$ cat config.mk
export PLATFORM = asap7
export DESIGN_NAME = multi_arch_adder_flat
export DESIGN_NICKNAME = d
export VERILOG_FILES = /design/src/rtl/multi_arch_adder_pkg.sv /design/src/rtl/multi_arch_adder_if.sv /design/src/rtl/multi_arch_adder_cla_group4.sv /design/src/rtl/multi_arch_adder.sv /design/src/flat_wrapper.sv
export SDC_FILE = /design/constraint.sdc
export NUM_CORES = 1
export LEC_CHECK = 0
export BUFFER_PORTS_ARGS = -buffer_cell BUFx2_ASAP7_75t_R
export CELL_PAD_IN_SITES_DETAIL_PLACEMENT = 1
export CELL_PAD_IN_SITES_GLOBAL_PLACEMENT = 1
export CORE_UTILIZATION = 43
export CORNER = BC
export CTS_CLUSTER_DIAMETER = 5
export DETAILED_ROUTE_END_ITERATION = 7
export PLACE_DENSITY_LB_ADDON = 0.1
export SLEW_MARGIN = 20
export SYNTH_ARGS = -nofsm -noshare
export SYNTH_HDL_FRONTEND = slang
export SYNTH_SLANG_ARGS = --single-unit
$ cat constraint.sdc
# times in ps, capacitances in fF
create_clock -name clk -period 575 [get_ports clk]
set_input_delay 28.75 -clock clk [delete_from_list [all_inputs] [get_ports clk]]
set_output_delay 28.75 -clock clk [all_outputs]
set_load 2 [all_outputs]
$ cat src/rtl/multi_arch_adder_pkg.sv
// Shared types and helpers for the multi-architecture adder.
package adder_pkg;

  typedef enum logic [1:0] {
    MODE_RCA  = 2'd0,
    MODE_CLAA = 2'd1,
    MODE_CSA  = 2'd2,
    MODE_RSVD = 2'd3
  } adder_mode_t;

  // Number of carry-select sections; the top section takes the remainder.
  function automatic int csa_sections(input int word_width, input int unit_width);
    return (word_width + unit_width - 1) / unit_width;
  endfunction

endpackage

$ cat src/rtl/multi_arch_adder_if.sv
// Operand/result bundle for multi_arch_adder; master drives operands, slave returns results.
interface multi_arch_adder_if #(
  parameter int WORD_WIDTH = 16
);
  import adder_pkg::*;

  logic                  in_valid;
  adder_mode_t           mode;
  logic [WORD_WIDTH-1:0] a;
  logic [WORD_WIDTH-1:0] b;
  logic                  c_in;
  logic                  out_valid;
  logic [WORD_WIDTH-1:0] sum;
  logic                  c_out;
  logic                  ovf;
  logic                  mismatch;

  modport master (
    output in_valid, mode, a, b, c_in,
    input  out_valid, sum, c_out, ovf, mismatch
  );

  modport slave (
    input  in_valid, mode, a, b, c_in,
    output out_valid, sum, c_out, ovf, mismatch
  );
endinterface

$ cat src/rtl/multi_arch_adder_cla_group4.sv
// Lookahead cell of up to 4 bits: sums plus group propagate/generate for the second level.
module cla_group4 #(
  parameter int N = 4
) (
  input  logic [N-1:0] i_a,
  input  logic [N-1:0] i_b,
  input  logic         i_c,
  output logic [N-1:0] o_s,
  output logic         o_p,
  output logic         o_g
);
  logic [N-1:0] w_p;
  logic [N-1:0] w_g;
  logic [N-1:0] w_c;
  logic         w_term;
  logic         w_acc;
  logic         w_gacc;

  assign w_p = i_a ^ i_b;
  assign w_g = i_a & i_b;
  assign o_s = w_p ^ w_c;
  assign o_p = &w_p;
  assign o_g = w_gacc;

  // NOTE: every variable gets a default at the top of always_comb so no path leaves it unassigned (no latch).
  always_comb begin
    w_c    = '0;
    w_term = 1'b0;
    w_acc  = 1'b0;
    w_gacc = 1'b0;
    // Carry into bit i expanded as sum-of-products, not rippled.
    for (int i = 0; i < N; i++) begin
      w_acc = i_c;
      for (int m = 0; m < i; m++) w_acc = w_acc & w_p[m];
      for (int j = 0; j < i; j++) begin
        w_term = w_g[j];
        for (int m = j + 1; m < i; m++) w_term = w_term & w_p[m];
        w_acc = w_acc | w_term;
      end
      w_c[i] = w_acc;
    end
    for (int j = 0; j < N; j++) begin
      w_term = w_g[j];
      for (int m = j + 1; m < N; m++) w_term = w_term & w_p[m];
      w_gacc = w_gacc | w_term;
    end
  end
endmodule

$ cat src/rtl/multi_arch_adder.sv
// Registered a+b+c_in via ripple, carry-lookahead or carry-select; mode picks the result.
// Define ADDER_CROSSCHECK_EN to compare all three results and flag disagreement on mismatch.
module multi_arch_adder
  import adder_pkg::*;
#(
  parameter int WORD_WIDTH = 16,
  parameter int UNIT_WIDTH = 5
) (
  input  logic               clk,
  input  logic               reset,
  multi_arch_adder_if.slave  bus
);
  localparam int W  = WORD_WIDTH;
  localparam int NG = (W + 3) / 4;
  localparam int NS = csa_sections(W, UNIT_WIDTH);

  logic [W-1:0] w_a, w_b;
  logic         w_cin;
  assign w_a   = bus.a;
  assign w_b   = bus.b;
  assign w_cin = bus.c_in;

  // Ripple-carry: each bit's carry comes from the previous generate block.
  logic [W-1:0] w_rca_sum;
  logic         w_rca_cout;
  for (genvar i = 0; i < W; i++) begin : g_rca
    logic w_ci, w_co;
    if (i == 0) begin : g_lsb
      assign w_ci = w_cin;
    end else begin : g_chain
      assign w_ci = g_rca[i-1].w_co;
    end
    assign w_rca_sum[i] = w_a[i] ^ w_b[i] ^ w_ci;
    assign w_co         = (w_a[i] & w_b[i]) | (w_ci & (w_a[i] ^ w_b[i]));
  end
  assign w_rca_cout = g_rca[W-1].w_co;

  // Two-level lookahead: 4-bit groups, top group narrower when W is not a multiple of 4.
  logic [W-1:0]  w_claa_sum;
  logic          w_claa_cout;
  logic [NG-1:0] w_grp_p, w_grp_g;
  logic [NG:0]   w_grp_c;
  logic          w_term, w_acc;
  for (genvar k = 0; k < NG; k++) begin : g_cla
    localparam int LO = 4 * k;
    localparam int GW = (W - LO < 4) ? (W - LO) : 4;
    cla_group4 #(.N(GW)) u_grp (
      .i_a (w_a[LO +: GW]),
      .i_b (w_b[LO +: GW]),
      .i_c (w_grp_c[k]),
      .o_s (w_claa_sum[LO +: GW]),
      .o_p (w_grp_p[k]),
      .o_g (w_grp_g[k])
    );
  end

  always_comb begin
    w_grp_c    = '0;
    w_term     = 1'b0;
    w_acc      = 1'b0;
    w_grp_c[0] = w_cin;
    for (int k = 0; k < NG; k++) begin
      w_acc = w_cin;
      for (int m = 0; m <= k; m++) w_acc = w_acc & w_grp_p[m];
      for (int j = 0; j <= k; j++) begin
        w_term = w_grp_g[j];
        for (int m = j + 1; m <= k; m++) w_term = w_term & w_grp_p[m];
        w_acc = w_acc | w_term;
      end
      w_grp_c[k+1] = w_acc;
    end
  end
  assign w_claa_cout = w_grp_c[NG];

  // Carry-select: higher sections precompute both carry-in cases and pick one.
  logic [W-1:0] w_csa_sum;
  logic         w_csa_cout;
  for (genvar k = 0; k < NS; k++) begin : g_csa
    localparam int LO = k * UNIT_WIDTH;
    localparam int SW = (W - LO < UNIT_WIDTH) ? (W - LO) : UNIT_WIDTH;
    logic w_ci, w_co;
    if (k == 0) begin : g_rip
      logic [SW:0] w_s;
      assign w_ci = w_cin;
      assign w_s  = {1'b0, w_a[LO +: SW]} + {1'b0, w_b[LO +: SW]} + {{SW{1'b0}}, w_ci};
      assign {w_co, w_csa_sum[LO +: SW]} = w_s;
    end else begin : g_sel
      logic [SW:0] w_s0, w_s1;
      assign w_ci = g_csa[k-1].w_co;
      assign w_s0 = {1'b0, w_a[LO +: SW]} + {1'b0, w_b[LO +: SW]};
      assign w_s1 = {1'b0, w_a[LO +: SW]} + {1'b0, w_b[LO +: SW]} + {{SW{1'b0}}, 1'b1};
      assign {w_co, w_csa_sum[LO +: SW]} = w_ci ? w_s1 : w_s0;
    end
  end
  assign w_csa_cout = g_csa[NS-1].w_co;

  logic [W-1:0] w_sel_sum;
  logic         w_sel_cout, w_sel_ovf, w_mismatch;
  always_comb begin
    w_sel_sum  = w_rca_sum;
    w_sel_cout = w_rca_cout;
    case (bus.mode)
      MODE_CLAA: begin w_sel_sum = w_claa_sum; w_sel_cout = w_claa_cout; end
      MODE_CSA:  begin w_sel_sum = w_csa_sum;  w_sel_cout = w_csa_cout;  end
      default:   ;
    endcase
  end
  // a^b^sum at the MSB recovers the carry into the MSB.
  assign w_sel_ovf = w_a[W-1] ^ w_b[W-1] ^ w_sel_sum[W-1] ^ w_sel_cout;

`ifdef ADDER_CROSSCHECK_EN
  assign w_mismatch = ({w_rca_cout, w_rca_sum} != {w_claa_cout, w_claa_sum}) ||
                      ({w_rca_cout, w_rca_sum} != {w_csa_cout, w_csa_sum});
`else
  assign w_mismatch = 1'b0;
`endif

  logic         r_out_valid, r_c_out, r_ovf, r_mismatch;
  logic [W-1:0] r_sum;
  // NOTE: sequential state uses non-blocking assignments so every register samples pre-edge values.
  always_ff @(posedge clk) begin
    if (reset) begin
      r_out_valid <= 1'b0;
      r_sum       <= '0;
      r_c_out     <= 1'b0;
      r_ovf       <= 1'b0;
      r_mismatch  <= 1'b0;
    end else begin
      r_out_valid <= bus.in_valid;
      if (bus.in_valid) begin
        r_sum      <= w_sel_sum;
        r_c_out    <= w_sel_cout;
        r_ovf      <= w_sel_ovf;
        r_mismatch <= w_mismatch;
      end
    end
  end

  assign bus.out_valid = r_out_valid;
  assign bus.sum       = r_sum;
  assign bus.c_out     = r_c_out;
  assign bus.ovf       = r_ovf;
  assign bus.mismatch  = r_mismatch;
endmodule

$ cat src/flat_wrapper.sv
// flat-port wrapper written by rule: the top's interface ports become plain ports
module multi_arch_adder_flat import adder_pkg::*;
#(
  parameter int WORD_WIDTH = 16,
  parameter int UNIT_WIDTH = 5
)
  (clk, reset, bus_in_valid, bus_mode, bus_a, bus_b, bus_c_in, bus_out_valid, bus_sum, bus_c_out, bus_ovf, bus_mismatch);
  multi_arch_adder_if #(.WORD_WIDTH(WORD_WIDTH)) bus_i ();
  input  logic clk;
  input  logic reset;
  input wire logic [$bits(bus_i.in_valid)-1:0] bus_in_valid;
  input wire logic [$bits(bus_i.mode)-1:0] bus_mode;
  input wire logic [$bits(bus_i.a)-1:0] bus_a;
  input wire logic [$bits(bus_i.b)-1:0] bus_b;
  input wire logic [$bits(bus_i.c_in)-1:0] bus_c_in;
  output wire logic [$bits(bus_i.out_valid)-1:0] bus_out_valid;
  output wire logic [$bits(bus_i.sum)-1:0] bus_sum;
  output wire logic [$bits(bus_i.c_out)-1:0] bus_c_out;
  output wire logic [$bits(bus_i.ovf)-1:0] bus_ovf;
  output wire logic [$bits(bus_i.mismatch)-1:0] bus_mismatch;
  assign bus_i.in_valid = bus_in_valid;
  assign bus_i.mode = bus_mode;
  assign bus_i.a = bus_a;
  assign bus_i.b = bus_b;
  assign bus_i.c_in = bus_c_in;
  assign bus_out_valid = bus_i.out_valid;
  assign bus_sum = bus_i.sum;
  assign bus_c_out = bus_i.c_out;
  assign bus_ovf = bus_i.ovf;
  assign bus_mismatch = bus_i.mismatch;
  multi_arch_adder #(.WORD_WIDTH(WORD_WIDTH), .UNIT_WIDTH(UNIT_WIDTH)) u_core (.clk(clk), .reset(reset), .bus(bus_i));
endmodule
==> impl_metrics.json <==
{
  "cts_buffers": 3,
  "syn_area_per_cell_um2": 0.1227,
  "rr_startpoint": "u_core.bus.sum[15]$_SDFFE_PP0P_",
  "core_um2": 55.11,
  "crit_required_ps": 601,
  "grt_pass1_vias": 1919,
  "synth.top_cells.by_area": "DFFHQNx1 22%, XNOR2x2 10%, NAND2x1 7.0%, OA211x2 7.0%, INVx1 6.6%",
  "p_per_area_nw_per_um2": 5472,
  "antennaDiodeCount": 0,
  "post-place-ws_ps": 303.1,
  "clock_latency_ps": 34,
  "hold_path_class": "input pin to register",
  "die_w_um": 9.630,
  "gp_congestion": 0.5180,
  "dr_total_vias": 1838,
  "stdcell_area_um2": 30.40,
  "die_h_um": 9.630,
  "cts_tree": "done",
  "fin_cells": 311,
  "first_iter_violations": 50,
  "hold_viol_final": 0,
  "worstSetupPathType": "input pin to register",
  "critPathMaxFanout": 5,
  "min_delay_worst_endpoint": "u_core.bus.sum[11]$_SDFFE_PP0P_",
  "cp.depth": 11,
  "dr.pass1.iters": 3,
  "slew_violations": 0,
  "cts.path.max_buffers": 2,
  "die_area_um2": 92.74,
  "yosysTopAreaCellShare_pct": 22.13,
  "hold_depth": 4,
  "drt-total-wl_um": 471,
  "yosys_warnings": 1,
  "fin_tns_setup_ps": 0,
  "setup_ws_ps": 346.1,
  "dpl.cell_count": 307,
  "synth_largest_area_cell": "DFFHQNx1",
  "r2r_setup_slack_ps": 481,
  "slowest_delay_ps": 36,
  "cp-end-kind": "register",
  "r2r-end": "u_core.bus.sum[15]$_SDFFE_PP0P_",
  "r2r_cells": 3,
  "cap_violations": 0,
  "io_buffers": 54,
  "grt_pass1_wl_um": 799,
  "synthesis.area_um2": 25.03,
  "worst_pin_slew_ps": 143.7,
  "holdCritStartpoint": "reset",
  "post_dp_cell_area_um2": 30.11,
  "cts_resized": 0,
  "syn_nets": 249,
  "fp-row-count": 27,
  "ff_latch_area_um2": 5.540,
  "ys_types": 35,
  "synth_seq_area_share_pct": 22.13,
  "cpMaxStageDelayCell": "XNOR2x2",
  "multi_input_area_um2": 17.29,
  "relSlewSlack_pct": 55.09,
  "drc_errors": 0,
  "ir_drop_uv": 934.4,
  "cp-start-kind": "input pin",
  "arrival_ps": 255,
  "worst-path-buf-inv": 3,
  "clkTransAtPathRegs_ps": 24,
  "root_buffer": "BUFx2",
  "ant_nets": 0,
  "cts_hold_buf": 0,
  "place_hpwl_um": 399.5,
  "cts_max_level": 1,
  "global_route.usage.total_pct": 6.678,
  "cp_cell_sequence": "BUFx2 -> INVx1 -> FAx1 -> INVx1 -> FAx1 -> XNOR2x2 -> NAND3x1 -> AO211x2 -> AND2x2 -> OR5x1 -> AND4x1",
  "drive_gt1_share_pct": 52.53,
  "skew_ps": 0,
  "p_leak_uw": 0.01938,
  "postCtsSetupRepairBufs": 0,
  "wl_per_cell_um": 1.514,
  "area_growth_pct": 21.43,
  "status": "finished clean",
  "gr-total-overflow": 0,
  "min_period_ps": 228.9,
  "synth_cells": 204,
  "grt_max_degree": 25,
  "synth_seq_cells": 19,
  "io_pins": 58,
  "vias_per_cell": 5.910,
  "fillers": 431,
  "initial_core_util_pct": 45.42,
  "rsz0062_at_grt": "no",
  "critical-path-top-delay-family": "simple AND/OR/NAND/NOR gates",
  "worst_hold_slack_ps": 21.20,
  "cts_sinks": 19,
  "nNetsFinal": 303,
  "period_share_pct": 39.81,
  "setup_viol": 0,
  "fmax_ghz": 4.369
}
-- cells by family after synthesis --
family | Yosys count | share of synthesized area [%]
AND/OR/NAND/NOR | 52 | 19.86
XOR/XNOR | 27 | 17.41
other | 1 | 0.1747
buffers and inverters | 44 | 8.620
adder cells (fa/ha/maj) | 15 | 9.901
flip-flops | 19 | 22.13
AO/OA/AOI/OAI | 46 | 21.90
-- power breakdown --
group	total [µW]	internal (µW)	switching, µW
sequential	58.8	56.1	2.78
combinational	82.3	44.4	37.8
clock	25.2	9.32	15.9
total	166	110	56.5
-- cells in the final DEF (no fill, tap or decap), types with 2 or more instances in the layout --
cell      instances
NOR3x1            2
OA211x2          15
AO21x1            7
NAND3x1           2
NOR2x1            5
AOI211x1          2
OR3x1             2
MAJx2             8
AND2x2           10
XOR2x2            9
BUFx2            58
DFFHQNx1         19
AND3x1            3
NAND2x1          20
INVx1            38
OR2x2             3
XNOR2x2          16
AO221x1           5
FAx1              7
OA21x2           12
-- synthesized netlist by cell type --
library cell and instances:
OA21x2 12, AND3x1 3, AOI21x1 1, AND4x1 1, AND3x2 1, OR3x1 2
OR5x1 1, FAx1 7, MAJx2 8, AO21x1 7, XOR2x1 1, BUFx2 4
OR4x1 1, DFFHQNx1 19, AOI211x1 2, NAND2x2 1, AO221x1 5, OAI22x1 1
AOI221x1 1, OR2x2 3, NOR2x1 5, OA211x2 15, INVx2 1, AND2x2 10
XNOR2x1 1, AO32x1 1, NAND2x1 20, NOR3x1 2, TIELOx1 1, XNOR2x2 16
AO211x2 1, NAND3x1 2, XOR2x2 9, BUFx6f 1, INVx1 38
-- routing by layer --
| metal | vias up | track usage (%) | wire, µm |
|---|---|---|---|
| M1 | 758 | - | - |
| M2 | 967 | 13.48 | 175 |
| M3 | 80 | 14.25 | 236 |
| M4 | 33 | 1.767 | 35 |
| M5 | 0 | 2.838 | 24 |
| M6 | 0 | 0 | 0 |
| M7 | - | 0 | 0 |
-- cell type report --
class / instances / share of cell area, %
flip-flops and latches: 19 / 18.23
inverters: 39 / 5.659
well taps: 54 / 5.180
tie cells: 1 / 0.1439
clock buffers: 4 / 0.9592
multi-input cells: 140 / 56.88
repair buffers: 54 / 12.95
-- stage by stage --
stage               power, µW  util, %
finish                  166.4    55.16
detailed placement      143.7    54.63
CTS                     167.9    55.16
floorplan               125.0        -
global route            172.3    55.16
global placement        143.0    54.63
-- worst register-to-register path: cells and delay by family, from the launching register on --
kind | cells | stage delay (ps)
AO/OA/AOI/OAI | 1 | 11
AND/OR/NAND/NOR | 2 | 38
flip-flops | 1 | 41
-- flip-flops by register name, indices dropped and copies added (netlist names) --
name                  flops
u_core.bus.sum           16
u_core.bus.c_out          1
u_core.bus.out_valid      1
u_core.bus.ovf            1
-- worst max-delay path by stage --
stage             start                         endpoint  slack, ps
2_1_floorplan  bus_a[6]  u_core.bus.sum[13]$_SDFFE_PP0P_        329
3_3_place_gp   bus_a[6]  u_core.bus.sum[13]$_SDFFE_PP0P_        304
3_5_place_dp   bus_a[6]  u_core.bus.sum[13]$_SDFFE_PP0P_        303
4_1_cts        bus_a[6]  u_core.bus.sum[13]$_SDFFE_PP0P_        345
5_1_grt        bus_a[6]  u_core.bus.sum[13]$_SDFFE_PP0P_        335
6_report       bus_a[6]  u_core.bus.sum[13]$_SDFFE_PP0P_        346
No activity file was read; power rests on OpenSTA's default activity.
